The PDK used here is IHP SG13G2 with a modified .lib file: the timing, capacitance and power values were changed, while the .lef, .gds and wire RC files are unchanged. All results below are for the modified .lib, and differ from what the original PDK gives.

--- src/rtl/instruction_fetch_unit.sv ---
// Instruction fetch unit: owns the PC, issues one fetch per cycle into the cache,
// buffers captured instructions for decode, handles branch redirect and miss fault.
module instruction_fetch_unit #(
    parameter logic [31:0] RESET_PC  = 32'h0000_0100,
    parameter int unsigned PC_STRIDE = 8,
    parameter int unsigned BUF_DEPTH = 2,
    parameter logic [31:0] MISS_WORD = 32'hDEAD_BEEF
) (
    input  logic        clock,
    input  logic        reset,
    output logic [31:0] PC,
    input  logic [31:0] instruction,
    input  logic        branch_taken,
    input  logic [31:0] branch_target,
    output logic        out_valid,
    input  logic        out_ready,
    output logic [31:0] out_instruction,
    output logic [31:0] out_pc,
    output logic        fault,
    output logic [31:0] fault_pc
);

    localparam int unsigned PW = $clog2(BUF_DEPTH);
    localparam int unsigned CW = PW + 1;

    logic [31:0]   bufInstr [BUF_DEPTH];
    logic [31:0]   bufPc    [BUF_DEPTH];
    logic [PW-1:0] headPtr;
    logic [PW-1:0] tailPtr;
    logic [CW-1:0] count;
    logic          inflightValid;
    logic [31:0]   inflightPc;

    logic          pop;
    logic          miss;
    logic          push;
    logic          issue;
    logic [CW:0]   occupancy;

    assign out_valid       = (count != '0);
    assign out_instruction = bufInstr[headPtr];
    assign out_pc          = bufPc[headPtr];

    // Occupancy counts the in-flight fetch as already buffered, so a capture always has room.
    always_comb begin
        pop       = out_valid && out_ready;
        miss      = inflightValid && (instruction == MISS_WORD);
        push      = inflightValid && !miss;
        occupancy = {1'b0, count} + (CW+1)'(inflightValid) - (CW+1)'(pop);
        issue     = !fault && (occupancy < (CW+1)'(BUF_DEPTH));
    end

    always_ff @(posedge clock or posedge reset) begin
        if (reset) begin
            PC            <= RESET_PC;
            inflightValid <= 1'b0;
            inflightPc    <= '0;
            headPtr       <= '0;
            tailPtr       <= '0;
            count         <= '0;
            fault         <= 1'b0;
            fault_pc      <= '0;
            for (int unsigned i = 0; i < BUF_DEPTH; i++) begin
                bufInstr[i] <= '0;
                bufPc[i]    <= '0;
            end
        end else if (branch_taken && !fault) begin
            // Redirect squashes this edge's capture and pop along with the whole buffer.
            PC            <= branch_target;
            inflightValid <= 1'b0;
            headPtr       <= '0;
            tailPtr       <= '0;
            count         <= '0;
        end else begin
            if (miss) begin
                fault         <= 1'b1;
                fault_pc      <= inflightPc;
                inflightValid <= 1'b0;
            end else if (issue) begin
                inflightValid <= 1'b1;
                inflightPc    <= PC;
                PC            <= PC + 32'(PC_STRIDE);
            end else begin
                inflightValid <= 1'b0;
            end

            if (push) begin
                bufInstr[tailPtr] <= instruction;
                bufPc[tailPtr]    <= inflightPc;
                tailPtr           <= tailPtr + PW'(1);
            end
            if (pop) begin
                headPtr <= headPtr + PW'(1);
            end
            count <= count + CW'(push) - CW'(pop);
        end
    end

endmodule
--- config.mk ---
export PLATFORM = ihp-sg13g2
export DESIGN_NAME = instruction_fetch_unit
export DESIGN_NICKNAME = d
export VERILOG_FILES = /design/src/rtl/instruction_fetch_unit.sv
export SDC_FILE = /design/constraint.sdc
export NUM_CORES = 1
export LEC_CHECK = 0
export ABC_AREA = 1
export BUFFER_PORTS_ARGS = -buffer_cell sg13g2_buf_4
export CAP_MARGIN = 20
export CORE_UTILIZATION = 55
export DETAILED_ROUTE_END_ITERATION = 6
export LIB_FILES = /design/modified/sg13g2_stdcell_typ_1p20V_25C.lib
export PLACE_DENSITY = 0.85
export SETUP_SLACK_MARGIN = 0.4
export SLEW_MARGIN = 20
export SYNTH_ARGS = -nofsm -noshare
export SYNTH_HDL_FRONTEND = slang
export SYNTH_SLANG_ARGS = --single-unit
--- constraint.sdc ---
create_clock -name clock -period 6.28 [get_ports clock]
set_input_delay 0.942 -clock clock [delete_from_list [all_inputs] [get_ports clock]]
set_output_delay 0.942 -clock clock [all_outputs]
set_load 0.005 [all_outputs]
--- ihp-sg13g2_excerpts/config.mk ---
# From ihp-sg13g2/config.mk (excerpt)
# The design's config.mk overrides what is set with ?=.
export DONT_USE_CELLS += \
sg13g2_lgcp_1 \
sg13g2_sighold \
sg13g2_slgcp_1 \
sg13g2_dfrbp_2
export IO_PLACER_V ?= Metal2
export IO_PLACER_H ?= Metal3
export CORE_MARGIN ?= 17.5
export PLACE_DENSITY ?= 0.65
export MIN_ROUTING_LAYER    ?= Metal2
export MAX_ROUTING_LAYER    ?= Metal5
--- ihp-sg13g2_excerpts/tech.lef ---
# From ihp-sg13g2/lef/sg13g2_tech.lef (excerpt)
LAYER Metal2
  TYPE ROUTING ;
  DIRECTION VERTICAL ;
  PITCH 0.48 ;
  WIDTH 0.20 ;
END Metal2
LAYER Metal3
  TYPE ROUTING ;
  DIRECTION HORIZONTAL ;
  PITCH 0.42 ;
  WIDTH 0.20 ;
END Metal3
LAYER Metal4
  TYPE ROUTING ;
  DIRECTION VERTICAL ;
  PITCH 0.48 ;
  WIDTH 0.20 ;
END Metal4
LAYER Metal5
  TYPE ROUTING ;
  DIRECTION HORIZONTAL ;
  PITCH 0.42 ;
  WIDTH 0.20 ;
END Metal5
# From ihp-sg13g2/lef/sg13g2_stdcell.lef (excerpt)
SITE CoreSite
  CLASS CORE ;
  SIZE 0.48 BY 3.78 ;
END CoreSite
--- ihp-sg13g2_excerpts/setRC.tcl ---
# From ihp-sg13g2/setRC.tcl (excerpt)
# kohm/um and pF/um, for estimates until the routed wires are extracted.
set_layer_rc -layer Metal2 -resistance 2.53519E-03 -capacitance 1.69121E-04
set_layer_rc -layer Metal3 -resistance 1.54329E-03 -capacitance 1.82832E-04
set_layer_rc -layer Metal4 -resistance 6.31424E-04 -capacitance 1.66454E-04
set_layer_rc -layer Metal5 -resistance 6.84051E-04 -capacitance 8.57431E-05
set_wire_rc -signal -resistance 2.07259E-03 -capacitance 1.73072E-04
set_wire_rc -clock -resistance 2.48603E-03 -capacitance 1.44812E-04
--- ihp-sg13g2_excerpts/modified/cells.lib ---
/* modified .lib: these are not the original PDK's values */
/* Excerpt of the modified library that the flow read. It holds, for a selection of cell families,
   the type with the most total area after synthesis (run 1). Some cells of the worst setup path
   after synthesis (run 1) are included. Some of that path's arcs have their delay table, with only
   the index points near the path's slews and loads. Of an arc's conditions, only those that set its
   delay on the path are kept. The other tables are samples, cut to their first index points. Other
   cells, attributes and tables are omitted. */
/* /design/modified/sg13g2_stdcell_typ_1p20V_25C.lib (modified) */
library (sg13g2_stdcell_typ_1p20V_25C) {
  delay_model : table_lookup;
  capacitive_load_unit (1,pf);
  leakage_power_unit : "1pW";
  time_unit : "1ns";
  voltage_unit : "1V";
  input_threshold_pct_fall : 50;
  input_threshold_pct_rise : 50;
  nom_voltage : 1.2;
  output_threshold_pct_fall : 50;
  output_threshold_pct_rise : 50;
  slew_lower_threshold_pct_fall : 20;
  slew_lower_threshold_pct_rise : 20;
  slew_upper_threshold_pct_fall : 80;
  slew_upper_threshold_pct_rise : 80;
  power_lut_template (POWER_7x7ds1) {
    variable_1 : input_transition_time;
    variable_2 : total_output_net_capacitance;
  }
  lu_table_template (TIMING_DELAY_7x7ds1) {
    variable_1 : input_net_transition;
    variable_2 : total_output_net_capacitance;
  }
  power_lut_template (passive_POWER_7x1ds1) {
    variable_1 : input_transition_time;
  }
  cell (sg13g2_a21o_1) {
    area : 12.7008;
    pin (X) {
      direction : "output";
      function : "((A1*A2)+B1)";
      timing () {
        related_pin : "B1";
        timing_sense : positive_unate;
        timing_type : combinational;
        when : "(A1 * !A2)";
        cell_rise (TIMING_DELAY_7x7ds1) {
          index_1 ("0.0186, 0.0966, 0.174, 0.3294");
          index_2 ("0.001, 0.0234, 0.039");
          values ( \
            "0.0819855, 0.184732, 0.251804", \
            "0.13477, 0.239935, 0.307216", \
            "0.16771, 0.276492, 0.343801", \
            "0.213672, 0.329825, 0.397039" \
          );
        }
      }
    }
    pin (A1) {
      direction : "input";
      capacitance : 0.00236429;
      rise_capacitance : 0.00235768;
      fall_capacitance : 0.00237092;
    }
    pin (A2) {
      direction : "input";
      capacitance : 0.00244239;
      rise_capacitance : 0.00248071;
      fall_capacitance : 0.00240405;
    }
    pin (B1) {
      direction : "input";
      capacitance : 0.00228952;
      rise_capacitance : 0.00234549;
      fall_capacitance : 0.00223356;
    }
  }
  cell (sg13g2_a221oi_1) {
    area : 14.5152;
    cell_leakage_power : 250.991;
    pin (Y) {
      direction : "output";
      function : "!((A1*A2)+(B1*B2)+C1)";
    }
    pin (A1) {
      direction : "input";
      capacitance : 0.0025809;
      rise_capacitance : 0.00255889;
      fall_capacitance : 0.00260291;
    }
    pin (A2) {
      direction : "input";
      capacitance : 0.00261215;
      rise_capacitance : 0.00265416;
      fall_capacitance : 0.00257015;
    }
    pin (B1) {
      direction : "input";
      capacitance : 0.00254434;
      rise_capacitance : 0.0025371;
      fall_capacitance : 0.00255158;
    }
    pin (B2) {
      direction : "input";
      capacitance : 0.00262791;
      rise_capacitance : 0.00268417;
      fall_capacitance : 0.00257167;
    }
    pin (C1) {
      direction : "input";
      capacitance : 0.00248463;
      rise_capacitance : 0.00255203;
      fall_capacitance : 0.00241723;
    }
  }
  cell (sg13g2_a22oi_1) {
    area : 10.8486;
    pin (Y) {
      direction : "output";
      function : "!((A1*A2)+(B1*B2))";
      timing () {
        related_pin : "B1";
        timing_sense : negative_unate;
        timing_type : combinational;
        when : "(A1 * !A2)";
        cell_rise (TIMING_DELAY_7x7ds1) {
          index_1 ("0.0186, 0.0966, 0.174");
          index_2 ("0.001, 0.0234");
          values ( \
            "0.0883689, 0.293392", \
            "0.13577, 0.349102", \
            "0.168102, 0.402433" \
          );
        }
      }
    }
    pin (A1) {
      direction : "input";
      capacitance : 0.00270014;
      rise_capacitance : 0.0026801;
      fall_capacitance : 0.00272019;
    }
    pin (A2) {
      direction : "input";
      capacitance : 0.00269325;
      rise_capacitance : 0.00273794;
      fall_capacitance : 0.00264857;
    }
    pin (B1) {
      direction : "input";
      capacitance : 0.00264295;
      rise_capacitance : 0.00276229;
      fall_capacitance : 0.00252361;
    }
    pin (B2) {
      direction : "input";
      capacitance : 0.00262339;
      rise_capacitance : 0.00267855;
      fall_capacitance : 0.00256824;
    }
  }
  cell (sg13g2_buf_1) {
    area : 7.2576;
    cell_leakage_power : 109.214;
    pin (X) {
      direction : "output";
      function : "A";
      timing () {
        related_pin : "A";
        timing_sense : positive_unate;
        timing_type : combinational;
        cell_rise (TIMING_DELAY_7x7ds1) {
          index_1 ("0.0186, 0.0966");
          index_2 ("0.0234, 0.039");
          values ( \
            "0.117621, 0.162069", \
            "0.152213, 0.196733" \
          );
        }
      }
    }
    pin (A) {
      direction : "input";
      capacitance : 0.00194652;
      rise_capacitance : 0.00197175;
      fall_capacitance : 0.00192128;
    }
  }
  cell (sg13g2_dfrbpq_1) {
    area : 48.9888;
    cell_leakage_power : 816.826;
    pin (Q) {
      direction : "output";
      function : "IQ";
      timing () {
        related_pin : "CLK";
        timing_sense : non_unate;
        timing_type : rising_edge;
        cell_rise (TIMING_DELAY_7x7ds1) {
          index_1 ("0.0186, 0.0966, 0.174");
          index_2 ("0.001, 0.0234, 0.039");
          values ( \
            "0.156312, 0.221556, 0.264872", \
            "0.193883, 0.259702, 0.303134", \
            "0.219552, 0.28525, 0.328671" \
          );
        }
      }
    }
    pin (CLK) {
      direction : "input";
      capacitance : 0.00243732;
      rise_capacitance : 0.00261303;
      fall_capacitance : 0.00223232;
      internal_power () {
        rise_power (passive_POWER_7x1ds1) {
          index_1 ("0.0186, 0.0966, 0.174");
          values ( \
            "0.00938978, 0.00906142, 0.00908386" \
          );
        }
      }
    }
    pin (D) {
      direction : "input";
      capacitance : 0.00124927;
      rise_capacitance : 0.00124039;
      fall_capacitance : 0.00125815;
    }
    pin (RESET_B) {
      direction : "input";
      capacitance : 0.00447626;
      rise_capacitance : 0.004485;
      fall_capacitance : 0.00446897;
    }
    ff (IQ,IQN) {
      clear : "RESET_B'";
      clocked_on : "CLK";
      next_state : "D";
    }
  }
  cell (sg13g2_inv_1) {
    area : 5.4432;
    cell_leakage_power : 103.955;
    pin (Y) {
      direction : "output";
      function : "!(A)";
      timing () {
        related_pin : "A";
        timing_sense : negative_unate;
        timing_type : combinational;
        cell_rise (TIMING_DELAY_7x7ds1) {
          index_1 ("0.0186, 0.0966");
          index_2 ("0.001, 0.0234");
          values ( \
            "0.0252946, 0.104423", \
            "0.0489951, 0.156676" \
          );
        }
      }
    }
    pin (A) {
      direction : "input";
      capacitance : 0.00255203;
      rise_capacitance : 0.00259809;
      fall_capacitance : 0.00250598;
    }
  }
  cell (sg13g2_mux2_1) {
    area : 18.144;
    cell_leakage_power : 290.68;
    pin (X) {
      direction : "output";
      function : "(!S*A0)+(S*A1)";
      timing () {
        related_pin : "A0";
        timing_sense : positive_unate;
        timing_type : combinational;
        cell_rise (TIMING_DELAY_7x7ds1) {
          index_1 ("0.0186, 0.0966");
          index_2 ("0.001, 0.0234, 0.039");
          values ( \
            "0.0692086, 0.131073, 0.169959", \
            "0.100319, 0.162475, 0.201445" \
          );
        }
      }
    }
    pin (A0) {
      direction : "input";
      capacitance : 0.00211322;
      rise_capacitance : 0.00214549;
      fall_capacitance : 0.00208094;
    }
    pin (A1) {
      direction : "input";
      capacitance : 0.0021923;
      rise_capacitance : 0.00222444;
      fall_capacitance : 0.00216016;
    }
    pin (S) {
      direction : "input";
      capacitance : 0.00383824;
      rise_capacitance : 0.00387341;
      fall_capacitance : 0.00380306;
    }
  }
  cell (sg13g2_nand2_1) {
    area : 7.2576;
    cell_leakage_power : 145.43;
    pin (Y) {
      direction : "output";
      function : "!(A*B)";
      timing () {
        related_pin : "A";
        timing_sense : negative_unate;
        timing_type : combinational;
        cell_fall (TIMING_DELAY_7x7ds1) {
          index_1 ("0.0186, 0.0966");
          index_2 ("0.001, 0.0234");
          values ( \
            "0.0370836, 0.152695", \
            "0.0651054, 0.203687" \
          );
        }
      }
      internal_power () {
        related_pin : "B";
        rise_power (POWER_7x7ds1) {
          index_1 ("0.0186, 0.0966");
          index_2 ("0.001, 0.0234, 0.039");
          values ( \
            "0.00220587, 0.00237271, 0.0023448", \
            "0.00203336, 0.00221878, 0.00222465" \
          );
        }
      }
    }
    pin (A) {
      direction : "input";
      capacitance : 0.00193357;
      rise_capacitance : 0.00196152;
      fall_capacitance : 0.00190563;
    }
    pin (B) {
      direction : "input";
      capacitance : 0.00199534;
      rise_capacitance : 0.00207434;
      fall_capacitance : 0.00191633;
    }
  }
  cell (sg13g2_nor2_1) {
    area : 7.2576;
    cell_leakage_power : 103.654;
    pin (Y) {
      direction : "output";
      function : "!(A+B)";
    }
    pin (A) {
      direction : "input";
      capacitance : 0.00285824;
      rise_capacitance : 0.00283145;
      fall_capacitance : 0.00288503;
    }
    pin (B) {
      direction : "input";
      capacitance : 0.00274392;
      rise_capacitance : 0.0028132;
      fall_capacitance : 0.00267462;
    }
  }
  cell (sg13g2_nor4_1) {
    area : 10.8864;
    pin (Y) {
      direction : "output";
      function : "!(A+B+C+D)";
      timing () {
        related_pin : "A";
        timing_sense : negative_unate;
        timing_type : combinational;
        cell_rise (TIMING_DELAY_7x7ds1) {
          index_1 ("0.0186, 0.0966");
          index_2 ("0.001, 0.0234");
          values ( \
            "0.173805, 0.573903", \
            "0.211742, 0.613009" \
          );
        }
      }
      timing () {
        related_pin : "D";
        timing_sense : negative_unate;
        timing_type : combinational;
        cell_rise (TIMING_DELAY_7x7ds1) {
          index_1 ("0.0966, 0.174");
          index_2 ("0.001, 0.0234");
          values ( \
            "0.143611, 0.54924", \
            "0.172106, 0.589893" \
          );
        }
      }
    }
    pin (A) {
      direction : "input";
      capacitance : 0.00280754;
      rise_capacitance : 0.00277526;
      fall_capacitance : 0.00283982;
    }
    pin (B) {
      direction : "input";
      capacitance : 0.00282282;
      rise_capacitance : 0.00281424;
      fall_capacitance : 0.00283139;
    }
    pin (C) {
      direction : "input";
      capacitance : 0.00279399;
      rise_capacitance : 0.002807;
      fall_capacitance : 0.00278097;
    }
    pin (D) {
      direction : "input";
      capacitance : 0.00266263;
      rise_capacitance : 0.00274899;
      fall_capacitance : 0.00257629;
    }
  }
  cell (sg13g2_o21ai_1) {
    area : 9.072;
    cell_leakage_power : 265.944;
    pin (Y) {
      direction : "output";
      function : "!((A1+A2)*B1)";
      timing () {
        related_pin : "A1";
        timing_sense : negative_unate;
        timing_type : combinational;
        cell_rise (TIMING_DELAY_7x7ds1) {
          index_1 ("0.0186, 0.0966, 0.174");
          index_2 ("0.001, 0.0234");
          values ( \
            "0.0621626, 0.207973", \
            "0.0886739, 0.23811", \
            "0.105912, 0.263901" \
          );
        }
      }
      internal_power () {
        related_pin : "B1";
        rise_power (POWER_7x7ds1) {
          index_1 ("0.0186, 0.0966");
          index_2 ("0.001, 0.0234, 0.039");
          values ( \
            "0.00262373, 0.00341938, 0.00340757", \
            "0.00238613, 0.00305371, 0.00311408" \
          );
        }
      }
    }
    pin (A1) {
      direction : "input";
      capacitance : 0.00320297;
      rise_capacitance : 0.00329097;
      fall_capacitance : 0.00311497;
    }
    pin (A2) {
      direction : "input";
      capacitance : 0.00317357;
      rise_capacitance : 0.00335116;
      fall_capacitance : 0.00299598;
    }
    pin (B1) {
      direction : "input";
      capacitance : 0.00304915;
      rise_capacitance : 0.00313464;
      fall_capacitance : 0.00296366;
    }
  }
  cell (sg13g2_xnor2_1) {
    area : 14.5152;
    cell_leakage_power : 379.796;
    pin (Y) {
      direction : "output";
      function : "!(A^B)";
      timing () {
        related_pin : "A";
        timing_sense : non_unate;
        timing_type : combinational;
        cell_rise (TIMING_DELAY_7x7ds1) {
          index_1 ("0.0186, 0.0966");
          index_2 ("0.001, 0.0234, 0.039");
          values ( \
            "0.0739787, 0.253524, 0.375832", \
            "0.111435, 0.297273, 0.420075" \
          );
        }
      }
    }
    pin (A) {
      direction : "input";
      capacitance : 0.00382282;
      rise_capacitance : 0.00384539;
      fall_capacitance : 0.00380025;
    }
    pin (B) {
      direction : "input";
      capacitance : 0.00346005;
      rise_capacitance : 0.00347453;
      fall_capacitance : 0.00344557;
    }
  }
}
# results with the modified .lib
Use of the excerpt's cells after synthesis (run 1)
- instances and area (library cell ; count ; area of all instances (µm²)):
    dfrbpq_1 ; 230 ; 11267.4
    o21ai_1 ; 244 ; 2213.6
    nand2_1 ; 261 ; 1894.2
    mux2_1 ; 64 ; 1161.2
    inv_1 ; 133 ; 723.9
    buf_1 ; 62 ; 450.0
    nor2_1 ; 19 ; 137.9
    a221oi_1 ; 9 ; 130.6
    nor4_1 ; 8 ; 87.1
    xnor2_1 ; 5 ; 72.6
    a21o_1 ; 5 ; 63.5
    a22oi_1 ; 3 ; 32.5
    types not in the excerpt (13) ; 68 ; 693.1
    total ; 1111 ; 18927.7

Worst setup path after synthesis (run 1), arc by arc
Ideal clock, no wire load.
- path kind: input port to flip-flop
- arrival at the input port: 0.9420 ns
- arcs (library cell ; pins ; transitions ; slew at the input (ns) ; load capacitance (pF) ; cell delay (ns)):
    nor4_1 ; A to Y ; fall to rise ; 0.0000 ; 0.0019 ; 0.1816
    nand4_1 ; A to Y ; rise to fall ; 0.1465 ; 0.0026 ; 0.1340
    nor4_1 ; D to Y ; fall to rise ; 0.1067 ; 0.0019 ; 0.1645
    nand4_1 ; A to Y ; rise to fall ; 0.1588 ; 0.0034 ; 0.1466
    nand2_1 ; A to Y ; fall to rise ; 0.1189 ; 0.0065 ; 0.0856
    nand2_1 ; A to Y ; rise to fall ; 0.0682 ; 0.0019 ; 0.0602
    buf_1 ; A to X ; fall to fall ; 0.0412 ; 0.0204 ; 0.1126
    inv_1 ; A to Y ; fall to rise ; 0.0727 ; 0.0043 ; 0.0564
    buf_1 ; A to X ; rise to rise ; 0.0450 ; 0.0259 ; 0.1364
    a21o_1 ; B1 to X ; rise to rise ; 0.1161 ; 0.0026 ; 0.1506
    inv_1 ; A to Y ; rise to fall ; 0.0432 ; 0.0025 ; 0.0372
    a22oi_1 ; B1 to Y ; fall to rise ; 0.0239 ; 0.0012 ; 0.0938
- data arrival time: 2.3016 ns
- required time: 6.1446 ns
- path slack: 3.8430 ns

# results with the modified .lib
==> impl_summary.log, run 1 <==
[metrics] Syn Inst Count: 1,111
[metrics] library cell appearing most often on the critical path: sg13g2_buf_1
[metrics] worst setup path endpoint: inflightPc[3]
[metrics] via count of the first global-routing pass: 9,017
[metrics] area added between synthesis and finish: 25.82%
[metrics] net count reported at finish: between 1,000 and 1,500
[metrics] global-route wire length before repair: 61,030 um
[metrics] first-pass iteration count of the detailed router: 4
[metrics] clock root buffer: sg13g2_buf_8
[metrics] Power per Cell Area: 131.0 nW/um2
[metrics] Final Slew Violations: 0
[metrics] CP arrival: 3.20 ns
[metrics] dominant cell type by area after synthesis: sg13g2_dfrbpq_1
[metrics] outcome: finished clean
[metrics] number of violations of the max-capacitance limit: 0
[metrics] initial standard-cell utilization of the core: 56.45%
[metrics] total routed wirelength: just under 40,000 um
[metrics] worst path buffer plus inverter count: 7
[metrics] portion of the post-synthesis area used by sequential elements: approximately three fifths
[metrics] shortest period the worst path allows: 3.068 ns
[metrics] launch point of the critical path: instruction[30]
[metrics] Tapcell Cnt: 0
[metrics] clock latency reported for the late side of the worst-skew pair: 0.28 ns
[metrics] Reg-to-Reg Start: PC[3]
[metrics] placed standard-cell area: roughly 22,000 um2
[metrics] upper clock frequency limit: 325.9 MHz
[metrics] H-tree level count: 3
[metrics] cell family with most CP delay: simple AND/OR/NAND/NOR gates
[metrics] horizontal die dimension: 220.5 um
[metrics] worst-path cell chain: buf_4, inv_1, nor4_1, nand4_1, nor4_1, nand4_1, nand2_1, inv_1, nand2_1, buf_1, buf_1, buf_1, buf_1, a21oi_1
[metrics] remaining max-slew budget at the tightest pin: between 70 and 80%
[metrics] clk sink count: 230
[metrics] I/O pins: 198
[metrics] setup violation total in the final timing report: 0
[metrics] crit-path max FO: 8
[metrics] startpoint kind of the worst setup timing path: input pin
[metrics] final global-route overflow total: 0
[metrics] setup repair after global routing missed its margin: no
[metrics] y dimension of the die: approximately 220 um
[metrics] buffer depth of the longest clock path: 3
[metrics] pins over their fanout limit: 0
[metrics] kind of end point of the critical path: flip-flop
[metrics] Setup CP Type: in2reg
[metrics] number of cell rows: 48
[metrics] routability-driven placement congestion ratio: roughly 0.56
[metrics] area share of the largest cell type after synthesis: between 50% and 60%
[metrics] iteration-0 DRC count of the detailed router: 428
[metrics] Yosys reg bits: 230
[metrics] total setup buffers inserted after CTS: 0
[metrics] standard cell core area: 33,530 um2
[metrics] Setup TNS Final: 0 ns
[metrics] reg2reg end: PC[26]
[metrics] largest voltage drop on the vdd net: between 6 and 7 mV
[metrics] ranking of synthesized cells by area: sg13g2_dfrbpq_1 (60%), sg13g2_o21ai_1 (12%), sg13g2_nand2_1 (10%), sg13g2_mux2_1 (6.1%), sg13g2_inv_1 (3.8%)
[metrics] HPWL reported at the end of detailed placement: 30,550 um
[metrics] post-synth net total: 1,179
[metrics] detailed-route vias per instance: between 6 and 7
[metrics] netlist area before placement: 18,930 um2
[metrics] pin count of the biggest net entering global routing: 9
[metrics] Detail Route Antenna Nets: 0
[metrics] count of filler cells inserted in the layout: between 1,000 and 1,500
[metrics] Least-Margin Pin Slew: 0.5609 ns
[metrics] count of unresolved DRC violations after routing: 0
[metrics] crit path max-delay cell type: sg13g2_nand4_1
[metrics] final cell count without fillers: 1,404
[metrics] maximum cell stage delay along the critical path: slightly above 0.3 ns
[metrics] overall track demand over capacity in global routing: 10.67%
[metrics] count of cells along the worst register-to-register path: 16
[metrics] crit share post-route: about half
[metrics] post-route clock skew: 0.005748 ns
[metrics] post-cts hold buffer count: 0
[metrics] number of failing hold endpoints at the final stage: 0
[metrics] critical path required time: 6.41 ns
[metrics] most used standard cell by instance count after synthesis: sg13g2_nand2_1
[metrics] fraction of layout cells with a size suffix above 1: ~18%
[metrics] clock buffers created by TritonCTS: 38
[metrics] CTS tree: done
[metrics] main flop type after synthesis: sg13g2_dfrbpq_1
[metrics] flop-to-flop setup slack: 3.31 ns
[metrics] stages on the worst setup path: 14
[metrics] Finished Core Util: 71.03%
[metrics] die outline area: 48,620 um2
[metrics] number of antenna violations at the first check in global routing: 0
[metrics] total number of yosys warnings: 1
[metrics] average wire per cell in the routed design: roughly 28 um
[metrics] type of the tightest min-delay check: reg2reg
[metrics] most frequent cells after synthesis: sg13g2_nand2_1 (261), sg13g2_o21ai_1 (244), sg13g2_dfrbpq_1 (230)
[metrics] CTS clk-pin slew, worst paths: ~0.020 ns
[metrics] total leakage power: 943.5 nW
[metrics] number of antenna diodes: 0
[metrics] dpl cells: 1,362
[metrics] post-cts repair resize count: 0
[metrics] Vias: 8,691
[metrics] average footprint of a synthesized cell: 17.04 um2
[metrics] Finished Cell Area: 23,820 um2
[metrics] Cell variety after synth: 25
[metrics] Port Buf Inserts: between 150 and 200
-- state kept, by name, indices dropped and copies added (netlist names) --
register / cells
tailPtr: 1
PC: 32
count: 2
fault: 1
fault_pc: 32
inflightPc: 32
bufPc: 64
inflightValid: 1
bufInstr: 64
headPtr: 1
-- placed cells by master, fill, tap and decap left out, drive strengths merged --
cell type	count
buf	359
nand2	265
o21ai	244
dfrbpq	230
inv	136
mux2	64
nor2	23
nand4	18
nand3	18
a221oi	9
nor4	8
nand2b	5
xnor2	5
a21o	5
a21oi	4
nor2b	4
a22oi	3
nor3	2
nand3b	2
-- cells by family after synthesis --
logic type | share of synthesized area, %
and+or+nand+nor | 14.22
AOI/OAI and AO/OA | 13.08
DFF | 59.53
buffers and inverters | 6.653
muxes | 6.135
xor gates and xnor gates | 0.3834
-- stage by stage --
step | worst slack [ns] | total power [mW] | hold WS [ns]
5_1_grt | 2.965 | 3.193 | 0.2982
4_1_cts | 3.220 | 3.128 | 0.2881
2_1_floorplan | 0.9201 | 1.899 | 0.2669
3_5_place_dp | 2.953 | 1.947 | 0.2805
6_report | 3.212 | 3.120 | 0.2856
3_3_place_gp | 3.060 | 1.944 | 0.2765
-- worst register-to-register path: stages, from the launching register on --
cell             delay, ns
sg13g2_dfrbpq_1       0.22
sg13g2_nand2_2        0.11
sg13g2_inv_2          0.05
sg13g2_nand4_1        0.25
sg13g2_nor2_2         0.18
sg13g2_nand4_1        0.31
sg13g2_nor2_2         0.15
sg13g2_nand4_1        0.30
sg13g2_nor2_2         0.15
sg13g2_nand4_1        0.29
sg13g2_nor2_2         0.32
sg13g2_nand2_2        0.16
sg13g2_o21ai_1        0.12
sg13g2_nand2_1        0.07
sg13g2_nand2_1        0.05
sg13g2_nand2b_1       0.07
sg13g2_o21ai_1        0.04
-- where the power goes --
part           internal (mW)  total, mW  switching, mW
Clock                  0.802       1.19          0.383
Combinational          0.158      0.245         0.0867
Sequential              1.68       1.69        0.00776
-- worst min-delay path by stage --
stage / startpoint / slack [ns] / cells after the start / to
6_report: bufInstr[60] / 0.29 / 2 / bufInstr[60]
5_1_grt: bufInstr[47] / 0.30 / 2 / bufInstr[47]
4_1_cts: bufPc[32] / 0.29 / 2 / bufPc[32]
3_5_place_dp: bufPc[32] / 0.28 / 2 / bufPc[32]
3_3_place_gp: bufPc[32] / 0.28 / 2 / bufPc[32]
2_1_floorplan: bufInstr[32] / 0.27 / 2 / bufInstr[32]
-- metal layers --
layer / routed length (um) / share of wire [%] / up-vias / global-route usage, %
Metal1: - / - / 4431 / -
Metal4: 1243 / 3.1 / 2 / 0.3165
Metal3: 18420 / 47 / 214 / 17.43
Metal2: 19800 / 50 / 4044 / 25.76
Metal5: 9 / 0.023 / - / 0
-- cell type report --
cell class | instances | area [um2] | share of cell area, %
Clock inverter | 1 | 7.258 | 0.03047
Clock buffer | 41 | 1664 | 6.986
Sequential cell | 230 | 11270 | 47.31
Timing Repair Buffer | 318 | 3738 | 15.69
Inverter | 135 | 738.5 | 3.101
Multi-Input combinational cell | 679 | 6401 | 26.88
No activity file was read; power rests on OpenSTA's default activity.
==> run 2, diff against run 1 <==
--- a/config.mk
+++ b/config.mk
@@ -5,7 +5,7 @@
 export SDC_FILE = /design/constraint.sdc
 export NUM_CORES = 1
 export LEC_CHECK = 0
-export ABC_AREA = 1
+export ABC_AREA = 0
 export BUFFER_PORTS_ARGS = -buffer_cell sg13g2_buf_4
 export CAP_MARGIN = 20
 export CORE_UTILIZATION = 55
==> constraint.sdc (replaced) <==
create_clock -name clock -period 2.9 [get_ports clock]
set_input_delay 0.435 -clock clock [delete_from_list [all_inputs] [get_ports clock]]
set_output_delay 0.435 -clock clock [all_outputs]
set_load 0.005 [all_outputs]
# results with the modified .lib
==> run 2 against run 1 <==
Effect of this change:
- first-iteration DRC count decreased by 9.6%
- highest routed layer is now Metal4
- area after synthesis increased by 2.4%
- combinational power increased to 2.8 times the previous value
- synthesized cell count decreased by 25%
- critical endpoint is now bufPc[58]
- largest cell class unchanged
- setup slack got worse by 2.7 ns
- register-to-register slack got worse by 2.6 ns
- via count decreased by 16%
- count of clock-buffer cells in the layout unchanged
- hold slack improved by 0.010 ns
- die area increased by 2.0%
==> impl_summary.log, run 2 <==
[metrics] Vias: 7,310 (-16%)
[metrics] Finished Cell Area: 24,050 um2 (+1.0%)
[metrics] Tapcell Cnt: 0 (unchanged)
[metrics] Worst Setup Slack, final: 0.5570 ns (-2.655 ns)
[metrics] total setup buffers inserted after CTS: 0 (unchanged)
[metrics] Yosys reg bits: 230 (unchanged)
[metrics] post-cts hold buffer count: 0 (unchanged)
[metrics] clk sink count: 230 (unchanged)
[metrics] via count of the first global-routing pass: 7,844 (-13%)
[metrics] post-cts repair resize count: 0 (unchanged)
[metrics] Reg-to-Reg Start: PC[5]
[metrics] clock buffers created by TritonCTS: 38 (unchanged)
[metrics] Detail Route Antenna Nets: 0 (unchanged)
[metrics] placed standard-cell area: 22,350 um2 (+0.93%)
[metrics] clock root buffer: sg13g2_buf_8
[metrics] launch point of the critical path: instruction[25]
[metrics] ranking of synthesized cells by area: sg13g2_dfrbpq_1 (58%), sg13g2_mux2_1 (24%), sg13g2_nand3_1 (1.9%), sg13g2_nand4_1 (1.5%), sg13g2_o21ai_1 (1.4%)
[metrics] startpoint kind of the worst setup timing path: input pin
[metrics] crit-path max FO: 7 (-1)
[metrics] number of failing hold endpoints at the final stage: 0 (unchanged)
[metrics] worst setup path endpoint: bufPc[58]
[metrics] Setup TNS Final: 0 ns (unchanged)
[metrics] detailed-route vias per instance: 6.504 (+5.1%)
[metrics] Finished Core Util: 69.37% (-1.7 points)
[metrics] netlist area before placement: 19,390 um2 (+2.4%)
[metrics] kind of end point of the critical path: flip-flop
[metrics] reg2reg end: PC[31]
[metrics] fraction of layout cells with a size suffix above 1: 23.13% (+5.4 points)
[metrics] iteration-0 DRC count of the detailed router: 387 (-9.6%)
[metrics] number of antenna violations at the first check in global routing: 0 (unchanged)
[metrics] remaining max-slew budget at the tightest pin: 80.41% (+2.8 points)
[metrics] area added between synthesis and finish: 24.08%
[metrics] y dimension of the die: 222.7 um (+1.0%)
[metrics] post-route clock skew: 0.007483 ns (+0.001735 ns)
[metrics] standard cell core area: 34,670 um2 (+3.4%)
[metrics] I/O pins: 198 (unchanged)
[metrics] critical path required time: 3.06 ns (-3.35 ns)
[metrics] type of the tightest min-delay check: reg2reg
[metrics] total leakage power: 975.7 nW (+3.4%)
[metrics] number of violations of the max-capacitance limit: 0 (unchanged)
[metrics] setup repair after global routing missed its margin: no
[metrics] CTS clk-pin slew, worst paths: 0.02 ns (about the same)
[metrics] Final Slew Violations: 0 (unchanged)
[metrics] total routed wirelength: 38,410 um (-2.7%)
[metrics] count of cells along the worst register-to-register path: 8 (-8)
[metrics] net count reported at finish: 1,190 (-19%)
[metrics] Power per Cell Area: 287.5 nW/um2 (+120%)
[metrics] global-route wire length before repair: 57,790 um (-5.3%)
[metrics] H-tree level count: 3 (unchanged)
[metrics] CTS tree: done
[metrics] Cell variety after synth: 34 (+36%)
[metrics] leading cell type in the layout, fill and taps excluded: sg13g2_mux2_1
[metrics] Syn Inst Count: 832 (-25%)
[metrics] most used standard cell by instance count after synthesis: sg13g2_mux2_1
[metrics] crit share post-route: between 80% and 90%
[metrics] horizontal die dimension: 222.7 um (+1.0%)
[metrics] average wire per cell in the routed design: 34.17 um (+22%)
[metrics] outcome: finished clean
[metrics] pins over their fanout limit: 0 (unchanged)
[metrics] overall track demand over capacity in global routing: 10.15% (-0.52 points)
[metrics] die outline area: 49,610 um2 (+2.0%)
[metrics] largest voltage drop on the vdd net: 5.709 mV (-11%)
[metrics] post-synth net total: 900 (-24%)
[metrics] CP arrival: 2.50 ns (-0.70 ns)
[metrics] number of cell rows: 49 (+2.1%)
[metrics] flop-to-flop setup slack: 0.67 ns (-2.64 ns)
[metrics] Setup CP Type: in2reg
[metrics] power consumption: 6.916 mW (+120%)
[metrics] hold path startpoint: bufPc[45]
[metrics] initial standard-cell utilization of the core: 55.91% (-0.54 points)
[metrics] dominant cell type by area after synthesis: sg13g2_dfrbpq_1
[metrics] leading registers by flop count: bufInstr x64, bufPc x64
[metrics] clock latency reported for the late side of the worst-skew pair: 0.28 ns (about the same)
[metrics] most frequent cells after synthesis: sg13g2_mux2_1 (258), sg13g2_dfrbpq_1 (230), sg13g2_nand3_1 (40)
[metrics] Least-Margin Pin Slew: 0.4911 ns (-0.06980 ns)
[metrics] Port Buf Inserts: 197 (unchanged)
[metrics] setup violation total in the final timing report: 0 (unchanged)
[metrics] count of unresolved DRC violations after routing: 0 (unchanged)
[metrics] shortest period the worst path allows: approximately 2.3 ns
[metrics] HPWL reported at the end of detailed placement: 29,990 um (-1.8%)
[metrics] area share of the largest cell type after synthesis: 58.13% (-1.4 points)
[metrics] portion of the post-synthesis area used by sequential elements: 58.13% (-1.4 points)
[metrics] average footprint of a synthesized cell: 23.30 um2 (+37%)
[metrics] routability-driven placement congestion ratio: 0.5454 (-3.3%)
[metrics] number of antenna diodes: 0 (unchanged)
[metrics] pin count of the biggest net entering global routing: 9 (unchanged)
[metrics] final global-route overflow total: 0 (unchanged)
[metrics] placement-stage worst setup slack: 0.2650 ns (-2.688 ns)
[metrics] commonest non-fill, non-tap cells in the layout: sg13g2_mux2_1 (258), sg13g2_dfrbpq_1 (230), sg13g2_buf_4 (197), sg13g2_buf_1 (117), sg13g2_nand3_1 (40)
[metrics] buffer depth of the longest clock path: 3 (unchanged)
[metrics] total number of yosys warnings: 1 (unchanged)
[metrics] main flop type after synthesis: sg13g2_dfrbpq_1
[metrics] first-pass iteration count of the detailed router: 4 (unchanged)
[metrics] upper clock frequency limit: 426.8 MHz
run 2: changes by cell type in the layout (fill, tap and decap cells not counted), sizes merged, moves of 10 or more:
| cell | before | now |
|---|---|---|
| nor2 | 23 | 13 |
| nand3 | 18 | 40 |
| or4 | 0 | 20 |
| nor2b | 4 | 29 |
| nand2 | 265 | 29 |
| inv | 136 | 14 |
| nor3 | 2 | 13 |
| mux2 | 64 | 259 |
| o21ai | 244 | 30 |
run 2: kinds of logic (layout without fill, tap and decap cells):
family / Yosys count / in the layout / synth area share (%)
multiplexers: 259 / 259 / 24.25
AO/OA/AOI/OAI: 49 / 49 / 2.422
AND/OR/NAND/NOR: 204 / 204 / 10.45
flip-flops: 230 / 230 / 58.13
buffers and inverters: 87 / 379 / 4.530
XOR/XNOR: 3 / 3 / 0.2246
run 2: per-layer routing:
layer,global-route usage (%),share of wire (%),vias to the layer above,wire [um]
Metal2,25.16,53,3409,20180
Metal4,0,2.5,0,942
Metal1,-,-,3754,-
Metal3,16.30,45,147,17290
Metal5,0,0,-,0
run 2: critical path: stages:
cell and delay (ns):
sg13g2_buf_4 0.07, sg13g2_and4_1 0.24, sg13g2_nand4_1 0.24, sg13g2_or4_1 0.52, sg13g2_o21ai_1 0.13, sg13g2_or3_1 0.35, sg13g2_buf_2 0.19, sg13g2_buf_1 0.17
sg13g2_mux2_1 0.17
run 2: cell type report:
class | instances | area [um2]
sequential | 230 | 11270
clock inverter | 1 | 7.258
inverter | 13 | 76.20
fill | 1470 | 10620
multi-input combinational | 515 | 7239
clock buffer | 41 | 1664
timing repair buffer | 324 | 3799
run 2: worst min-delay path by stage:
stage | endpoint | slack [ns] | cells after the start
after floorplan | bufInstr[59] | 0.28 | 1
after global placement | bufPc[6] | 0.29 | 1
after detailed placement | bufInstr[2] | 0.29 | 1
after CTS | bufPc[45] | 0.30 | 1
after global routing | PC[3] | 0.30 | 3
final | bufPc[45] | 0.30 | 1
run 2: per-stage QoR:
stage,hold slack [ns],instances
finish,0.2957,1124
detailed placement,0.2915,1078
floorplan,0.2814,832
global route,0.2958,1124
CTS,0.2995,1120
global placement,0.2906,1078
run 2: report_power, final:
part / internal [mW] / switching, mW / total, mW
Clock: 1.74 / 0.825 / 2.56
Combinational: 0.452 / 0.235 / 0.687
Sequential: 3.65 / 0.0197 / 3.67
Total: 5.83 / 1.08 / 6.92
==> run 3, diff against run 2 <==
--- a/config.mk
+++ b/config.mk
@@ -8,10 +8,10 @@
 export ABC_AREA = 0
 export BUFFER_PORTS_ARGS = -buffer_cell sg13g2_buf_4
 export CAP_MARGIN = 20
-export CORE_UTILIZATION = 55
+export CORE_UTILIZATION = 51
 export DETAILED_ROUTE_END_ITERATION = 6
 export LIB_FILES = /design/modified/sg13g2_stdcell_typ_1p20V_25C.lib
-export PLACE_DENSITY = 0.85
+export PLACE_DENSITY = 0.82
 export SETUP_SLACK_MARGIN = 0.4
 export SLEW_MARGIN = 20
 export SYNTH_ARGS = -nofsm -noshare
==> constraint.sdc (replaced) <==
create_clock -name clock -period 1.9 [get_ports clock]
set_input_delay 0.285 -clock clock [delete_from_list [all_inputs] [get_ports clock]]
set_output_delay 0.285 -clock clock [all_outputs]
set_load 0.005 [all_outputs]
# results with the modified .lib
==> run 3 against run 2 <==
Effect of this change:
- the run now ends with setup timing unresolved
- clock skew rose by 0.0015 ns
- count of clock-buffer cells in the layout did not move
- sequential power rose by 53%
- global-route usage fell by 0.14 points
- non-clock buffer count rose by 110
- clock power rose by 54%
- routed wire length rose by 5.4%
- die area rose by 6.6%
- via count rose by 5.0%
- register-to-register slack got worse by 0.68 ns
- critical path type is now reg2reg
- largest power group unchanged
==> impl_summary.log, run 3 (synthesized netlist as in run 2, its figures left out) <==
[metrics] commonest non-fill, non-tap cells in the layout: sg13g2_mux2_1 (258), sg13g2_dfrbpq_1 (227), sg13g2_buf_4 (194), sg13g2_buf_1 (140), sg13g2_buf_16 (58)
[metrics] placement-stage worst setup slack: -0.2912 ns (-0.5562 ns)
[metrics] critical path required time: 2.06 ns (-1.00 ns)
[metrics] number of antenna diodes: 0 (unchanged)
[metrics] clock buffers created by TritonCTS: 38 (unchanged)
[metrics] setup repair after global routing missed its margin: yes
[metrics] horizontal die dimension: 230.0 um (+3.2%)
[metrics] pin count of the biggest net entering global routing: 9 (unchanged)
[metrics] Worst Setup Slack, final: -0.01247 ns (-0.5694 ns)
[metrics] fraction of layout cells with a size suffix above 1: 28.93% (+5.8 points)
[metrics] clock latency reported for the late side of the worst-skew pair: 0.28 ns (about the same)
[metrics] overall track demand over capacity in global routing: 10.01% (-0.14 points)
[metrics] number of cell rows: 51 (+4.1%)
[metrics] flop-to-flop setup slack: -0.01 ns (-0.68 ns)
[metrics] Detail Route Antenna Nets: 0 (unchanged)
[metrics] net count reported at finish: 1,300 (+9.2%)
[metrics] final hold slack: 0.1700 ns (-0.1256 ns)
[metrics] Port Buf Inserts: 197 (unchanged)
[metrics] final global-route overflow total: 0 (unchanged)
[metrics] post-route clock skew: 0.008979 ns (+0.001496 ns)
[metrics] total leakage power: 1062 nW (+8.8%)
[metrics] upper clock frequency limit: approximately 520 MHz
[metrics] detailed-route vias per instance: 6.220 (-4.4%)
[metrics] number of violations of the max-capacitance limit: 0 (unchanged)
[metrics] Tapcell Cnt: 0 (unchanged)
[metrics] count of unresolved DRC violations after routing: 0 (unchanged)
[metrics] via count of the first global-routing pass: 8,153 (+3.9%)
[metrics] violated checks: setup timing
[metrics] y dimension of the die: 230.0 um (+3.2%)
[metrics] startpoint kind of the worst setup timing path: flip-flop
[metrics] crit-path max FO: 3 (-4)
[metrics] outcome: finished, violations left
[metrics] number of antenna violations at the first check in global routing: 0 (unchanged)
[metrics] standard cell core area: 37,480 um2 (+8.1%)
[metrics] crit share post-route: 100.7%
[metrics] average wire per cell in the routed design: 32.80 um (-4.0%)
[metrics] type of the tightest min-delay check: in2reg
[metrics] clk sink count: 230 (unchanged)
[metrics] HPWL reported at the end of detailed placement: 30,540 um (+1.8%)
[metrics] Vias: 7,676 (+5.0%)
[metrics] CTS clk-pin slew, worst paths: 0.03 ns (about the same)
[metrics] remaining max-slew budget at the tightest pin: 86.32% (+5.9 points)
[metrics] kind of end point of the critical path: flip-flop
[metrics] Final Slew Violations: 0 (unchanged)
[metrics] area added between synthesis and finish: 36.85%
[metrics] CTS tree: done
[metrics] initial standard-cell utilization of the core: 51.73% (-4.2 points)
[metrics] largest voltage drop on the vdd net: 8.018 mV (+40%)
[metrics] routability-driven placement congestion ratio: 0.5437 (-0.31%)
[metrics] clock root buffer: sg13g2_buf_8
[metrics] setup violation total in the final timing report: 1 (+1)
[metrics] Setup CP Type: reg2reg
[metrics] leading cell type in the layout, fill and taps excluded: sg13g2_mux2_1
[metrics] iteration-0 DRC count of the detailed router: 373 (-3.6%)
[metrics] power consumption: 10.63 mW (+54%)
[metrics] I/O pins: 198 (unchanged)
[metrics] pins over their fanout limit: 0 (unchanged)
[metrics] shortest period the worst path allows: 1.912 ns
[metrics] CP arrival: 2.07 ns (-0.43 ns)
[metrics] Finished Cell Area: 26,530 um2 (+10%)
[metrics] die outline area: 52,880 um2 (+6.6%)
[metrics] leading registers by flop count: bufInstr x64, bufPc x64
[metrics] Least-Margin Pin Slew: 0.3431 ns (-0.1480 ns)
[metrics] H-tree level count: 3 (unchanged)
[metrics] global-route wire length before repair: 61,120 um (+5.8%)
[metrics] buffer depth of the longest clock path: 3 (unchanged)
[metrics] placed standard-cell area: 22,920 um2 (+2.5%)
[metrics] total routed wirelength: 40,470 um (+5.4%)
[metrics] first-pass iteration count of the detailed router: 4 (unchanged)
[metrics] number of failing hold endpoints at the final stage: 0 (unchanged)
[metrics] Power per Cell Area: 400.7 nW/um2 (+39%)
==> run 3: area by class of cell <==
class / instances / area (um2)
multi-input combinational: 515 / 7281
inverter: 13 / 83.46
fill: 1490 / 10950
clock buffer: 41 / 1664
sequential: 230 / 11270
clock inverter: 1 / 7.258
timing repair buffer: 434 / 6220
==> run 3: critical path: stages, from the launching register on <==
cell             delay (ns)
sg13g2_dfrbpq_1        0.17
sg13g2_nand4_1         0.13
sg13g2_buf_2           0.11
sg13g2_nor4_2          0.16
sg13g2_buf_2           0.14
sg13g2_buf_1           0.07
sg13g2_buf_1           0.06
sg13g2_buf_1           0.06
sg13g2_buf_1           0.06
sg13g2_buf_1           0.07
sg13g2_buf_1           0.07
sg13g2_buf_1           0.06
sg13g2_buf_1           0.06
sg13g2_buf_1           0.07
sg13g2_buf_1           0.06
sg13g2_buf_1           0.07
sg13g2_buf_1           0.06
sg13g2_buf_2           0.08
sg13g2_nand4_1         0.15
sg13g2_nand3_1         0.08
==> run 3: final timing paths <==
path | cells after the start | end | startpoint
max | 19 | PC[19] | PC[6]
min | 3 | PC[3] | branch_target[3]
max reg2reg | 19 | PC[19] | PC[6]
min reg2reg | 1 | bufInstr[23] | bufInstr[23]
max in group asynchronous | 5 | bufPc[53] | reset
min in group asynchronous | 3 | PC[14] | reset
==> run 3: report_power, final <==
group / total, mW / internal [mW] / switching (mW)
Clock: 3.93 / 2.65 / 1.28
Combinational: 1.10 / 0.739 / 0.365
Sequential: 5.60 / 5.57 / 0.0300
Total: 10.6 / 8.95 / 1.67
==> run 3: stage by stage <==
step	std cells	TNS, ns	util, %
floorplan	832	0	-
global placement	1146	-31.67	61.16
detailed placement	1146	-43.38	61.16
CTS	1226	0	69.85
global route	1234	-0.4318	70.79
finish	1234	-0.01247	70.79
==> run 3: layer usage <==
| metal | GRT usage, % | wire (um) |
|---|---|---|
| Metal5 | 0 | 83 |
| Metal3 | 15.73 | 17480 |
| Metal4 | 0 | 642 |
| Metal2 | 25.24 | 22260 |
==> run 3: repair_timing <==
action                                  in CTS  in global routing
setup buffers                               38                  8
pin swaps                                   26                 21
resized for setup                          146                 27
endpoints found under the setup margin     246                269
hold buffers                                 0                  0
